[config.mk]
export PLATFORM = asap7
export DESIGN_NAME = hazard_scoreboard
export DESIGN_NICKNAME = d
export VERILOG_FILES = /design/src/rtl/hazard_scoreboard.sv
export SDC_FILE = /design/constraint.sdc
export NUM_CORES = 1
export LEC_CHECK = 0
export CORE_ASPECT_RATIO = 0.7
export CORE_MARGIN = 3
export CORE_UTILIZATION = 40
export CORNER = BC
export CTS_CLUSTER_DIAMETER = 5
export DETAILED_ROUTE_END_ITERATION = 6
export DONT_BUFFER_PORTS = 1
export MAX_ROUTING_LAYER = M5
export SYNTH_ARGS = -nofsm -noshare
export SYNTH_HDL_FRONTEND = slang
export SYNTH_SLANG_ARGS = --single-unit
[constraint.sdc]
# times in ps, capacitances in fF
create_clock -name clk -period 310 [get_ports clk]
set_clock_uncertainty 20 [all_clocks]
set_input_delay 46.5 -clock clk [delete_from_list [all_inputs] [get_ports clk]]
set_output_delay 46.5 -clock clk [all_outputs]
set_load 0.5 [all_outputs]
[src/rtl/hazard_scoreboard.sv]
// Execute-stage hazard unit: M/W forwarding selects, load-use stall and a
// branch-flush FSM that redirects the PC and bubbles D/E for FLUSH_CYCLES cycles.
module hazard_scoreboard #(
    parameter int FLUSH_CYCLES = 2,
    parameter int CNT_W        = 32
) (
    input  logic             clk,
    input  logic             reset,
    input  logic [4:0]       RsD,
    input  logic [4:0]       RtD,
    input  logic [4:0]       RsE,
    input  logic [4:0]       RtE,
    input  logic [4:0]       WriteRegE,
    input  logic             RegWriteE,
    input  logic             MemtoRegE,
    input  logic             BranchTakenE,
    input  logic [31:0]      PCBranchE,
    output logic [1:0]       ForwardAE,
    output logic [1:0]       ForwardBE,
    output logic             StallF,
    output logic             StallD,
    output logic             FlushD,
    output logic             FlushE,
    output logic             PCRedirect,
    output logic [31:0]      PCRedirectTarget,
    output logic [CNT_W-1:0] StallCount,
    output logic [CNT_W-1:0] FlushCount
);

    typedef enum logic {RUN, FLUSH} state_t;

    localparam logic [2:0] FCNT_INIT = 3'(FLUSH_CYCLES - 1);

    state_t     state, state_nxt;
    logic [2:0] fcnt, fcnt_nxt;
    logic [4:0] WriteRegM, WriteRegW;
    logic       RegWriteM, RegWriteW;
    logic       lwstall;
    logic       take;

    // Register 0 is hardwired, so a write to it never produces a forward.
    function automatic logic [1:0] fwd_sel(input logic [4:0] src);
        if (RegWriteM && WriteRegM != 5'd0 && WriteRegM == src)
            return 2'b10;
        else if (RegWriteW && WriteRegW != 5'd0 && WriteRegW == src)
            return 2'b01;
        else
            return 2'b00;
    endfunction

    assign ForwardAE = fwd_sel(RsE);
    assign ForwardBE = fwd_sel(RtE);

    assign lwstall = MemtoRegE && RegWriteE && (WriteRegE != 5'd0) &&
                     ((WriteRegE == RsD) || (WriteRegE == RtD));

    always_comb begin
        state_nxt  = state;
        fcnt_nxt   = fcnt;
        StallF     = 1'b0;
        StallD     = 1'b0;
        FlushD     = 1'b0;
        FlushE     = 1'b0;
        PCRedirect = 1'b0;
        take       = 1'b0;
        unique case (state)
            RUN: begin
                if (BranchTakenE) begin
                    state_nxt = FLUSH;
                    fcnt_nxt  = FCNT_INIT;
                    take      = 1'b1;
                end else if (lwstall) begin
                    StallF = 1'b1;
                    StallD = 1'b1;
                    FlushE = 1'b1;
                end
            end
            FLUSH: begin
                FlushD     = 1'b1;
                FlushE     = 1'b1;
                // fcnt counts down from its load value, so the first cycle is the load value.
                PCRedirect = (fcnt == FCNT_INIT);
                if (fcnt == 3'd0)
                    state_nxt = RUN;
                else
                    fcnt_nxt = fcnt - 3'd1;
            end
            default: state_nxt = RUN;
        endcase
    end

    always_ff @(posedge clk) begin
        if (reset) begin
            state            <= RUN;
            fcnt             <= 3'd0;
            WriteRegM        <= 5'd0;
            WriteRegW        <= 5'd0;
            RegWriteM        <= 1'b0;
            RegWriteW        <= 1'b0;
            PCRedirectTarget <= 32'd0;
            StallCount       <= '0;
            FlushCount       <= '0;
        end else begin
            state     <= state_nxt;
            fcnt      <= fcnt_nxt;
            WriteRegM <= WriteRegE;
            RegWriteM <= RegWriteE && !FlushE;
            WriteRegW <= WriteRegM;
            RegWriteW <= RegWriteM;
            if (take) begin
                PCRedirectTarget <= PCBranchE;
                FlushCount       <= FlushCount + CNT_W'(1);
            end
            if (StallD)
                StallCount <= StallCount + CNT_W'(1);
        end
    end

endmodule

==> flow_summary_export.csv, run 1 <==
group,metric,value,unit
setup_path,critPathArrivalTime,221,ps
power,power.density,11500,nW/um^2
power,power_frac_clock,33.3,%
job,drv_cap,0,
yosys,synthCells,649,
routing,via_count,5739,
final_layout,final_cell_count_no_fill,780,
cts,clk_transition_reported_paths,24,ps
status,outcome,"finished, final reports clean",
power,p_int,790,uW
yosys,synth-seq-cells,112,
timing,drv_slew,0,
global_route,grt_pass1_vias,5473,
timing,period_minus_slack,287,ps
timing,relSlewSlack,67.4,%
floorplan,die_x,23.3,um
place,place.gp.congestion,0.586,
routing,drt-m2-wl,747,um
routing,routed_wl,2.17,mm
timing,hold_ws,3.00,ps
place,post_dp_cell_area,84.4,um^2
global_route,grt-ovfl-total,0,
routing,remaining_drc_errors,0,
yosys,syn_nets,711,
yosys,synth_seq_area_share,39.0,%
yosys,netlist_area,83.8,um^2
place,dp_hpwl,1.70,mm
floorplan,start_util,41.9,%
power,power_leakage,58.0,nW
routing,viasPerCell,7.36,
place,dpl_worst_slack,47.8,ps
final_layout,diodes,0,
final_layout,drive_gt1_share,39.5,%
final_layout,fill_cells,983,
routing,wl_m3,895,um
cts,cts-root-buf,"BUFx4",
cts,cts.sinks,112,
setup_path,worstSetupPathType,"flop to output pin",
setup_path,critPathRequiredTime,244,ps
yosys,syn_avg_cell_area,0.129,um^2
global_route,grt_pass1_wl,3.16,mm
power,switching_share,24.5,%
floorplan,die_h,18.1,um
timing,finalSetupTns,0,ps
final_layout,num-nets-final,751,
power,power.switching,256,uW
setup_path,critPathMaxFanout,12,
timing,tightestPinTransition,104,ps
place,dp.cells,710,
power,peakVddDrop,0.00387,V
power,power_frac_comb,12.0,%
floorplan,coreArea,200,um^2
routing,drt_first_iter_violations,134,
floorplan,die-area,422,um^2
yosys,netlist-cell-type-count,33,
timing,hold_viol,0,
routing,final_antenna_net_count,0,
timing,setup_ws,22.9,ps
yosys,synth_warnings,1,
timing,fin_crit_sh,92.6,%
cts,cts_buffers,9,
cts,cts_tree,"built",
setup_path,rr_worst_depth,5,
global_route,grt_max_degree,39,
final_layout,area_growth,8.44,%
cts,cts_setup_buffers,0,
routing,first_pass_iters,4,
global_route,grt.total_usage,7.87,%
floorplan,rows,43,
hold_path,whs_path_depth,3,
hold_path,hold_path_class,"input port to flop",
final_layout,utilization,45.4,%
place,numPortBuffers,0,
power,seqPwrFrac,54.7,%
setup_path,endpoint_kind,"output pin",
timing,setup_viol,0,
timing,rsz0062_at_grt,"no",
power,power,1.05,mW
cts,insertion_delay,52,ps
routing,drt-wirelength-per-cell,2.78,um
timing,max_freq,3480,MHz
cts,cts_max_level,3,
routing,wl_m4,309,um
floorplan,pin_count,167,
final_layout,fin_area,90.9,um^2
setup_path,startpoint_type,"flop",
cts,clk_path_buf_depth,2,
-- per-layer routing --
| layer | vias up | part of all wire (%) | global-route usage, % |
|---|---|---|---|
| M1 | 2250 | - | - |
| M2 | 3023 | 34 | 11.2 |
| M3 | 336 | 41 | 10.8 |
| M4 | 130 | 14 | 4.56 |
| M5 | 0 | 10 | 3.40 |
| M6 | 0 | 0 | - |
| M7 | - | 0 | - |
-- worst paths after layout --
check | startpoint | endpoint | slack, ps
worst max register to register | StallCount[0] | StallCount[31] | 43
worst max-delay path | state | StallF | 23
worst min-delay path | BranchTakenE | state | 3
worst min register to register | RegWriteM | RegWriteW | 18
-- layout by cell type (no fill, tap or decap), types with 20 or more instances in the layout --
master    synthesis  layout
AND3x1           34      34
BUFx2            29      55
DFFHQNx1        112     112
INVx1           111     110
NOR2x1           20      20
OA211x2          42      42
OR2x2            44      44
OR3x1            32      32
XNOR2x2          29      29
XOR2x2           24      24
-- synthesized netlist by cell type --
master      n  area [um^2]
OR5x1      17         1.98
AOI221x1    1        0.204
DFFHQNx1  112         32.7
BUFx5       1        0.117
NOR2x1     20         1.75
INVx1     111         4.86
AND3x2      6        0.612
AO21x1     11        0.962
AND4x1     12         1.22
OA211x2    42         4.90
OA21x2     10         1.02
OR2x2      44         3.85
NAND3x1     2        0.321
AND5x1      8        0.933
AND2x2     19         1.66
AO31x2      7         1.63
BUFx2      29         2.11
OAI21x1    16         1.87
AOI211x1    2        0.350
OR3x4       1        0.131
OR4x2       3        0.350
XNOR2x2    29         4.65
BUFx3       2        0.175
OR4x1      15         1.53
XOR2x2     24         3.85
NOR3x1      3        0.481
AOI21x1     6        0.700
AND3x1     34         2.97
OR3x1      32         2.80
NOR3x2      1        0.292
BUFx6f      4        0.583
OR3x2       6        0.612
NAND2x1    19         1.66
-- cells by family after synthesis --
| family | share of synthesized area (%) |
|---|---|
| buf+inv | 9.36 |
| compound gates | 13.9 |
| simple gates | 27.6 |
| xor+xnor | 10.1 |
| flops | 39.0 |
-- area by class of cell --
cell class	instances	area (um^2)	share of cell area (%)
Multi-Input combinational cell	390	43.3	47.6
Clock buffer	13	1.78	1.96
Sequential cell	112	32.7	35.9
Timing Repair Buffer	65	5.02	5.52
Inverter	111	4.87	5.36
Clock inverter	3	0.744	0.818
Tap cell	86	2.51	2.76
-- worst max-delay path, cell delays in order, from the launching register on --
cell and delay, ps:
DFFHQNx1 61, AND4x1 49, OAI21x1 16, INVx1 37
-- power by group through the flow --
stage	combinational [mW]	clock (mW)	sequential [mW]
final	0.125	0.349	0.573
after global routing	0.132	0.367	0.574
after CTS	0.127	0.354	0.573
after detailed placement	0.109	0	0.594
after global placement	0.108	0	0.594
after floorplan	0.103	0	0.592
-- what timing repair did --
action,in CTS,in global routing
hold endpoints to repair,55,0
hold buffers,54,0
resized for setup,0,0
-- sequential cells by signal, indices dropped and copies added (netlist names) --
register	count
FlushCount	32
PCRedirectTarget	32
RegWriteM	1
RegWriteW	1
StallCount	32
WriteRegM	5
WriteRegW	5
fcnt	3
state	1
Note: power is estimated with default switching activity, not from simulation.
==> run 2: changes to the inputs <==
--- a/config.mk
+++ b/config.mk
@@ -13,6 +13,7 @@
 export DETAILED_ROUTE_END_ITERATION = 6
 export DONT_BUFFER_PORTS = 1
 export MAX_ROUTING_LAYER = M5
+export RECOVER_POWER = 25
 export SYNTH_ARGS = -nofsm -noshare
 export SYNTH_HDL_FRONTEND = slang
 export SYNTH_SLANG_ARGS = --single-unit
==> run 2 against run 1 <==
  * Worst hold slack got worse by 0.081 ps
  * Critical path type unchanged
  * Critical path depth is the same
  * Wire length hardly changed
  * Clock power about the same
  * Via count about the same
==> flow_summary_export.csv, run 2 (same netlist as run 1, synthesis figures left out) <==
group,metric,value,unit
cts,cts-root-buf,"BUFx4",
timing,relSlewSlack,40.7,%
cts,clk_path_buf_depth,2,
floorplan,die_h,18.1,um
timing,hold_viol,0,
floorplan,start_util,41.9,%
setup_path,endpoint_kind,"output pin",
setup_path,critical_path.top_delay_family,"flip-flops",
timing,setup_ws,22.9,ps
floorplan,pin_count,167,
floorplan,rows,43,
job,drv_cap,0,
routing,drt_first_iter_violations,134,
timing,fin_crit_sh,92.6,%
global_route,grt-ovfl-total,0,
hold_path,whs_path_depth,3,
timing,hold_ws,2.92,ps
place,numPortBuffers,0,
hold_path,min_from,"BranchTakenE",
floorplan,die-area,422,um^2
setup_path,timing.rr.end,"StallCount[31]",
timing,finalSetupTns,0,ps
setup_path,reg2reg_setup_slack,43,ps
final_layout,layout_commonest_cell,"DFFHQNx1",
timing,period_minus_slack,287,ps
timing,drv_slew,0,
hold_path,hold_path_class,"input port to flop",
routing,via_count,5740,
routing,viasPerCell,7.36,
final_layout,drive_gt1_share,39.3,%
setup_path,critPathArrivalTime,221,ps
final_layout,most-common-layout-cells,"DFFHQNx1 (112), INVx1 (111), BUFx2 (56)",
timing,max_freq,3480,MHz
setup_path,path_cells,"AND4x1 -> OAI21x1 -> INVx1",
setup_path,critPathLaunch,"state",
floorplan,die_x,23.3,um
place,dpl_worst_slack,47.8,ps
timing,rsz0062_at_grt,"no",
place,place.gp.congestion,0.586,
place,dp_hpwl,1.70,mm
final_layout,num-nets-final,751,
routing,final_antenna_net_count,0,
routing,remaining_drc_errors,0,
setup_path,startpoint_type,"flop",
setup_path,crit_path_top_delay_cell,"DFFHQNx1",
power,power.density,11500,nW/um^2
final_layout,top_regs,"FlushCount: 32 flops, PCRedirectTarget: 32 flops, StallCount: 32 flops",
cts,cts_buffers,9,
setup_path,cpPeakStageDelay,61,ps
timing,setup_viol,0,
setup_path,rr_worst_depth,5,
routing,drt-wirelength-per-cell,2.78,um
global_route,grt_pass1_vias,5473,
global_route,grt.total_usage,7.87,%
final_layout,diodes,0,
cts,cts.sinks,112,
timing,tightestPinTransition,190,ps
routing,first_pass_iters,4,
final_layout,fill_cells,984,
final_layout,regArea,32.7,um^2
power,power_leakage,57.9,nW
power,power,1.05,mW
setup_path,worstSetupPathType,"flop to output pin",
status,outcome,"finished, final reports clean",
cts,cts_setup_buffers,0,
cts,insertion_delay,52,ps
final_layout,area_growth,8.33,%
setup_path,critPathMaxFanout,12,
cts,cts_tree,"built",
setup_path,rr_startpoint,"StallCount[0]",
hold_path,min_to,"state",
final_layout,multi_input_area,43.3,um^2
cts,cts_max_level,3,
routing,routed_wl,2.17,mm
cts,clk_transition_reported_paths,24,ps
floorplan,coreArea,200,um^2
setup_path,critPathRequiredTime,244,ps
setup_path,worst-path-buf-inv,1,
global_route,grt_pass1_wl,3.16,mm
global_route,grt_max_degree,39,
final_layout,utilization,45.4,%
power,peakVddDrop,0.00387,V
## run 2: final cells by class
cell class                 count  area share, %
clock buffer                  13           1.96
clock inverter                 3          0.819
timing repair buffer          65           5.44
sequential                   112           36.0
multi-input combinational    390           47.7
inverter                     111           5.35
tap                           86           2.76
## run 2: through the flow
stage | area (um^2) | instances
after floorplan | 83.8 | 649
after global placement | 84.4 | 710
after detailed placement | 84.4 | 710
after CTS | 90.9 | 780
after global routing | 90.8 | 780
final | 90.8 | 780
## run 2: repair_timing
action,CTS,global route
hold buffers,54,0
endpoints found under the hold margin,55,0
resized for setup,0,0
## run 2: where the power goes
part | total [mW] | leakage, nW | switching [mW] | internal [mW]
combinational | 0.125 | 37.8 | 0.0524 | 0.0727
clock | 0.349 | 1.76 | 0.193 | 0.156
sequential | 0.573 | 18.3 | 0.0107 | 0.562
## run 2: tightest hold or removal path, stage by stage
cell and delay (ps):
BUFx2 12, INVx1 12, AOI211x1 16
## run 2: worst max-delay path by stage
stage               cells after the start  slack (ps)              to
finish                                  3          23          StallF
global route                            3          11          StallF
floorplan                               7          47          StallF
global placement                        5          51  StallCount[31]
CTS                                     3          22          StallF
detailed placement                      6          48   StallCount[8]
## run 2: routing by layer
layer,part of all wire (%),wire length [um],GRT usage [%]
M2,34,747,11.2
M3,41,895,10.8
M4,14,309,4.56
M5,10,219,3.40
M6,0,0,-
M7,0,0,-
==> run 3: changes to the inputs <==
==> constraint.sdc (replaced) <==
# times in ps, capacitances in fF
create_clock -name clk -period 310 [get_ports clk]
set_clock_uncertainty 20 [all_clocks]
set_input_delay 77.5 -clock clk [delete_from_list [all_inputs] [get_ports clk]]
set_output_delay 77.5 -clock clk [all_outputs]
set_load 0.5 [all_outputs]
==> run 3 against run 2 <==
  * Core utilization is 1.5 points lower
  * Cell count is 5.9% lower
  * Sequential share of layout area is 1.3 points higher
  * Combinational power is 12% lower
  * Die area stayed put
  * Worst setup slack worse by 1.5 ps
  * Highest routed layer unchanged
==> flow_summary_export.csv, run 3 (same netlist as run 1, synthesis figures left out) <==
group,metric,value,unit
power,peakVddDrop,0.00531,V
timing,fin_crit_sh,93.1,%
final_layout,most-common-layout-cells,"DFFHQNx1 (111), INVx1 (111), OR2x2 (44)",
cts,insertion_delay,53,ps
timing,hold_ws,2.19,ps
power,power.switching,259,uW
timing,period_minus_slack,289,ps
power,power,1.06,mW
timing,max_freq,3460,MHz
power,power_frac_clock,35.6,%
setup_path,critPathMaxFanout,8,
routing,wl_m3,899,um
routing,wl_m4,271,um
timing,hold_viol,0,
routing,final_antenna_net_count,0,
power,seqPwrFrac,54.0,%
timing,relSlewSlack,68.5,%
floorplan,die_x,23.3,um
cts,cts_buffers,9,
floorplan,die-area,422,um^2
routing,remaining_drc_errors,0,
timing,tightestPinTransition,101,ps
cts,clk_path_buf_depth,2,
power,p_int,801,uW
final_layout,diodes,0,
global_route,grt-ovfl-total,0,
status,outcome,"finished, final reports clean",
global_route,grt.total_usage,7.59,%
setup_path,critPathArrivalTime,191,ps
timing,drv_slew,0,
final_layout,fin_area,87.8,um^2
timing,setup_ws,21.4,ps
global_route,grt_max_degree,37,
hold_path,hold_path_class,"input port to flop",
global_route,grt_pass1_wl,3.05,mm
floorplan,start_util,41.9,%
final_layout,regArea,32.7,um^2
final_layout,drive_gt1_share,35.3,%
routing,viasPerCell,7.55,
cts,clk_transition_reported_paths,25,ps
global_route,grt_pass1_vias,5153,
final_layout,num-nets-final,705,
cts,cts_setup_buffers,0,
cts,cts_tree,"built",
floorplan,rows,43,
routing,drt-wirelength-per-cell,2.87,um
power,switching_share,24.5,%
setup_path,rr_worst_depth,5,
timing,finalSetupTns,0,ps
routing,first_pass_iters,4,
timing,rsz0062_at_grt,"no",
final_layout,top_regs,"FlushCount: 32 flops, PCRedirectTarget: 32 flops, StallCount: 32 flops",
setup_path,critPathRequiredTime,213,ps
setup_path,startpoint_type,"flop",
final_layout,area_growth,4.71,%
routing,drt-m2-wl,737,um
place,numPortBuffers,0,
routing,drt_first_iter_violations,229,
job,drv_cap,0,
cts,cts-root-buf,"BUFx4",
cts,cts.sinks,112,
power,power.density,12100,nW/um^2
setup_path,endpoint_kind,"output pin",
place,post_dp_cell_area,84.9,um^2
routing,routed_wl,2.11,mm
place,dp_hpwl,1.69,mm
floorplan,pin_count,167,
final_layout,multi_input_area,43.3,um^2
floorplan,coreArea,200,um^2
setup_path,worstSetupPathType,"flop to output pin",
hold_path,whs_path_depth,1,
routing,via_count,5543,
floorplan,die_h,18.1,um
final_layout,fill_cells,966,
place,dpl_worst_slack,35.2,ps
cts,cts_max_level,3,
power,power_frac_comb,10.4,%
timing,setup_viol,0,
place,place.gp.congestion,0.600,
power,power_leakage,56.4,nW
## run 3: cell count changes in the layout (fill, tap and decap cells not counted)
cell          delta
AND4x1           -1
AND4x2           +1
BUFx12           -1
BUFx2           -49
BUFx24           +1
BUFx3            +2
CKINVDCx5p33     -1
CKINVDCx6p67     +1
DFFHQNx1         -1
DFFHQNx2         +1
INVx5            +1
## run 3: through the flow
stage	std cells	utilization (%)
5_1_grt	734	43.9
3_5_place_dp	715	42.4
4_1_cts	734	43.9
6_report	734	43.9
3_3_place_gp	715	42.4
2_1_floorplan	649	-
## run 3: layout make-up
cell class / count / area share, %
multi-input combinational: 390 / 49.4
sequential: 112 / 37.2
inverter: 111 / 5.53
timing repair buffer: 19 / 1.84
clock buffer: 12 / 2.18
clock inverter: 4 / 0.997
tap: 86 / 2.86
## run 3: final timing paths
path / from / to / slack [ps]
setup reg to reg: StallCount[3] / StallCount[31] / 43
hold reg to reg: RegWriteM / RegWriteW / 18
hold / removal: reset / StallCount[17] / 2
setup / recovery: state / StallD / 21
## run 3: repair_timing
| item | 4_1_cts | 5_1_grt |
|---|---|---|
| hold endpoints to repair | 5 | 0 |
| hold buffers | 3 | 0 |
| endpoints found under the setup margin | 0 | 1 |
| resized for setup | 0 | 1 |
## run 3: power groups by stage
stage,Combinational [mW],Clock (mW),Sequential [mW]
2_1_floorplan,0.103,0,0.592
3_3_place_gp,0.109,0,0.594
3_5_place_dp,0.110,0,0.594
4_1_cts,0.113,0.386,0.573
5_1_grt,0.116,0.398,0.574
6_report,0.110,0.378,0.573
## run 3: layer usage
layer / up-vias / share of wire [%] / GRT usage (%)
M5: 0 / 9.4 / 3.09
M6: 0 / 0 / -
M7: - / 0 / -
M3: 362 / 43 / 10.6
M4: 133 / 13 / 3.87
M1: 2158 / - / -
M2: 2890 / 35 / 11.3
## run 3: worst max-delay path: stages (launching register included)
cell,delay (ps)
DFFHQNx2,58
AND4x2,41
OAI21x1,13
INVx1,24
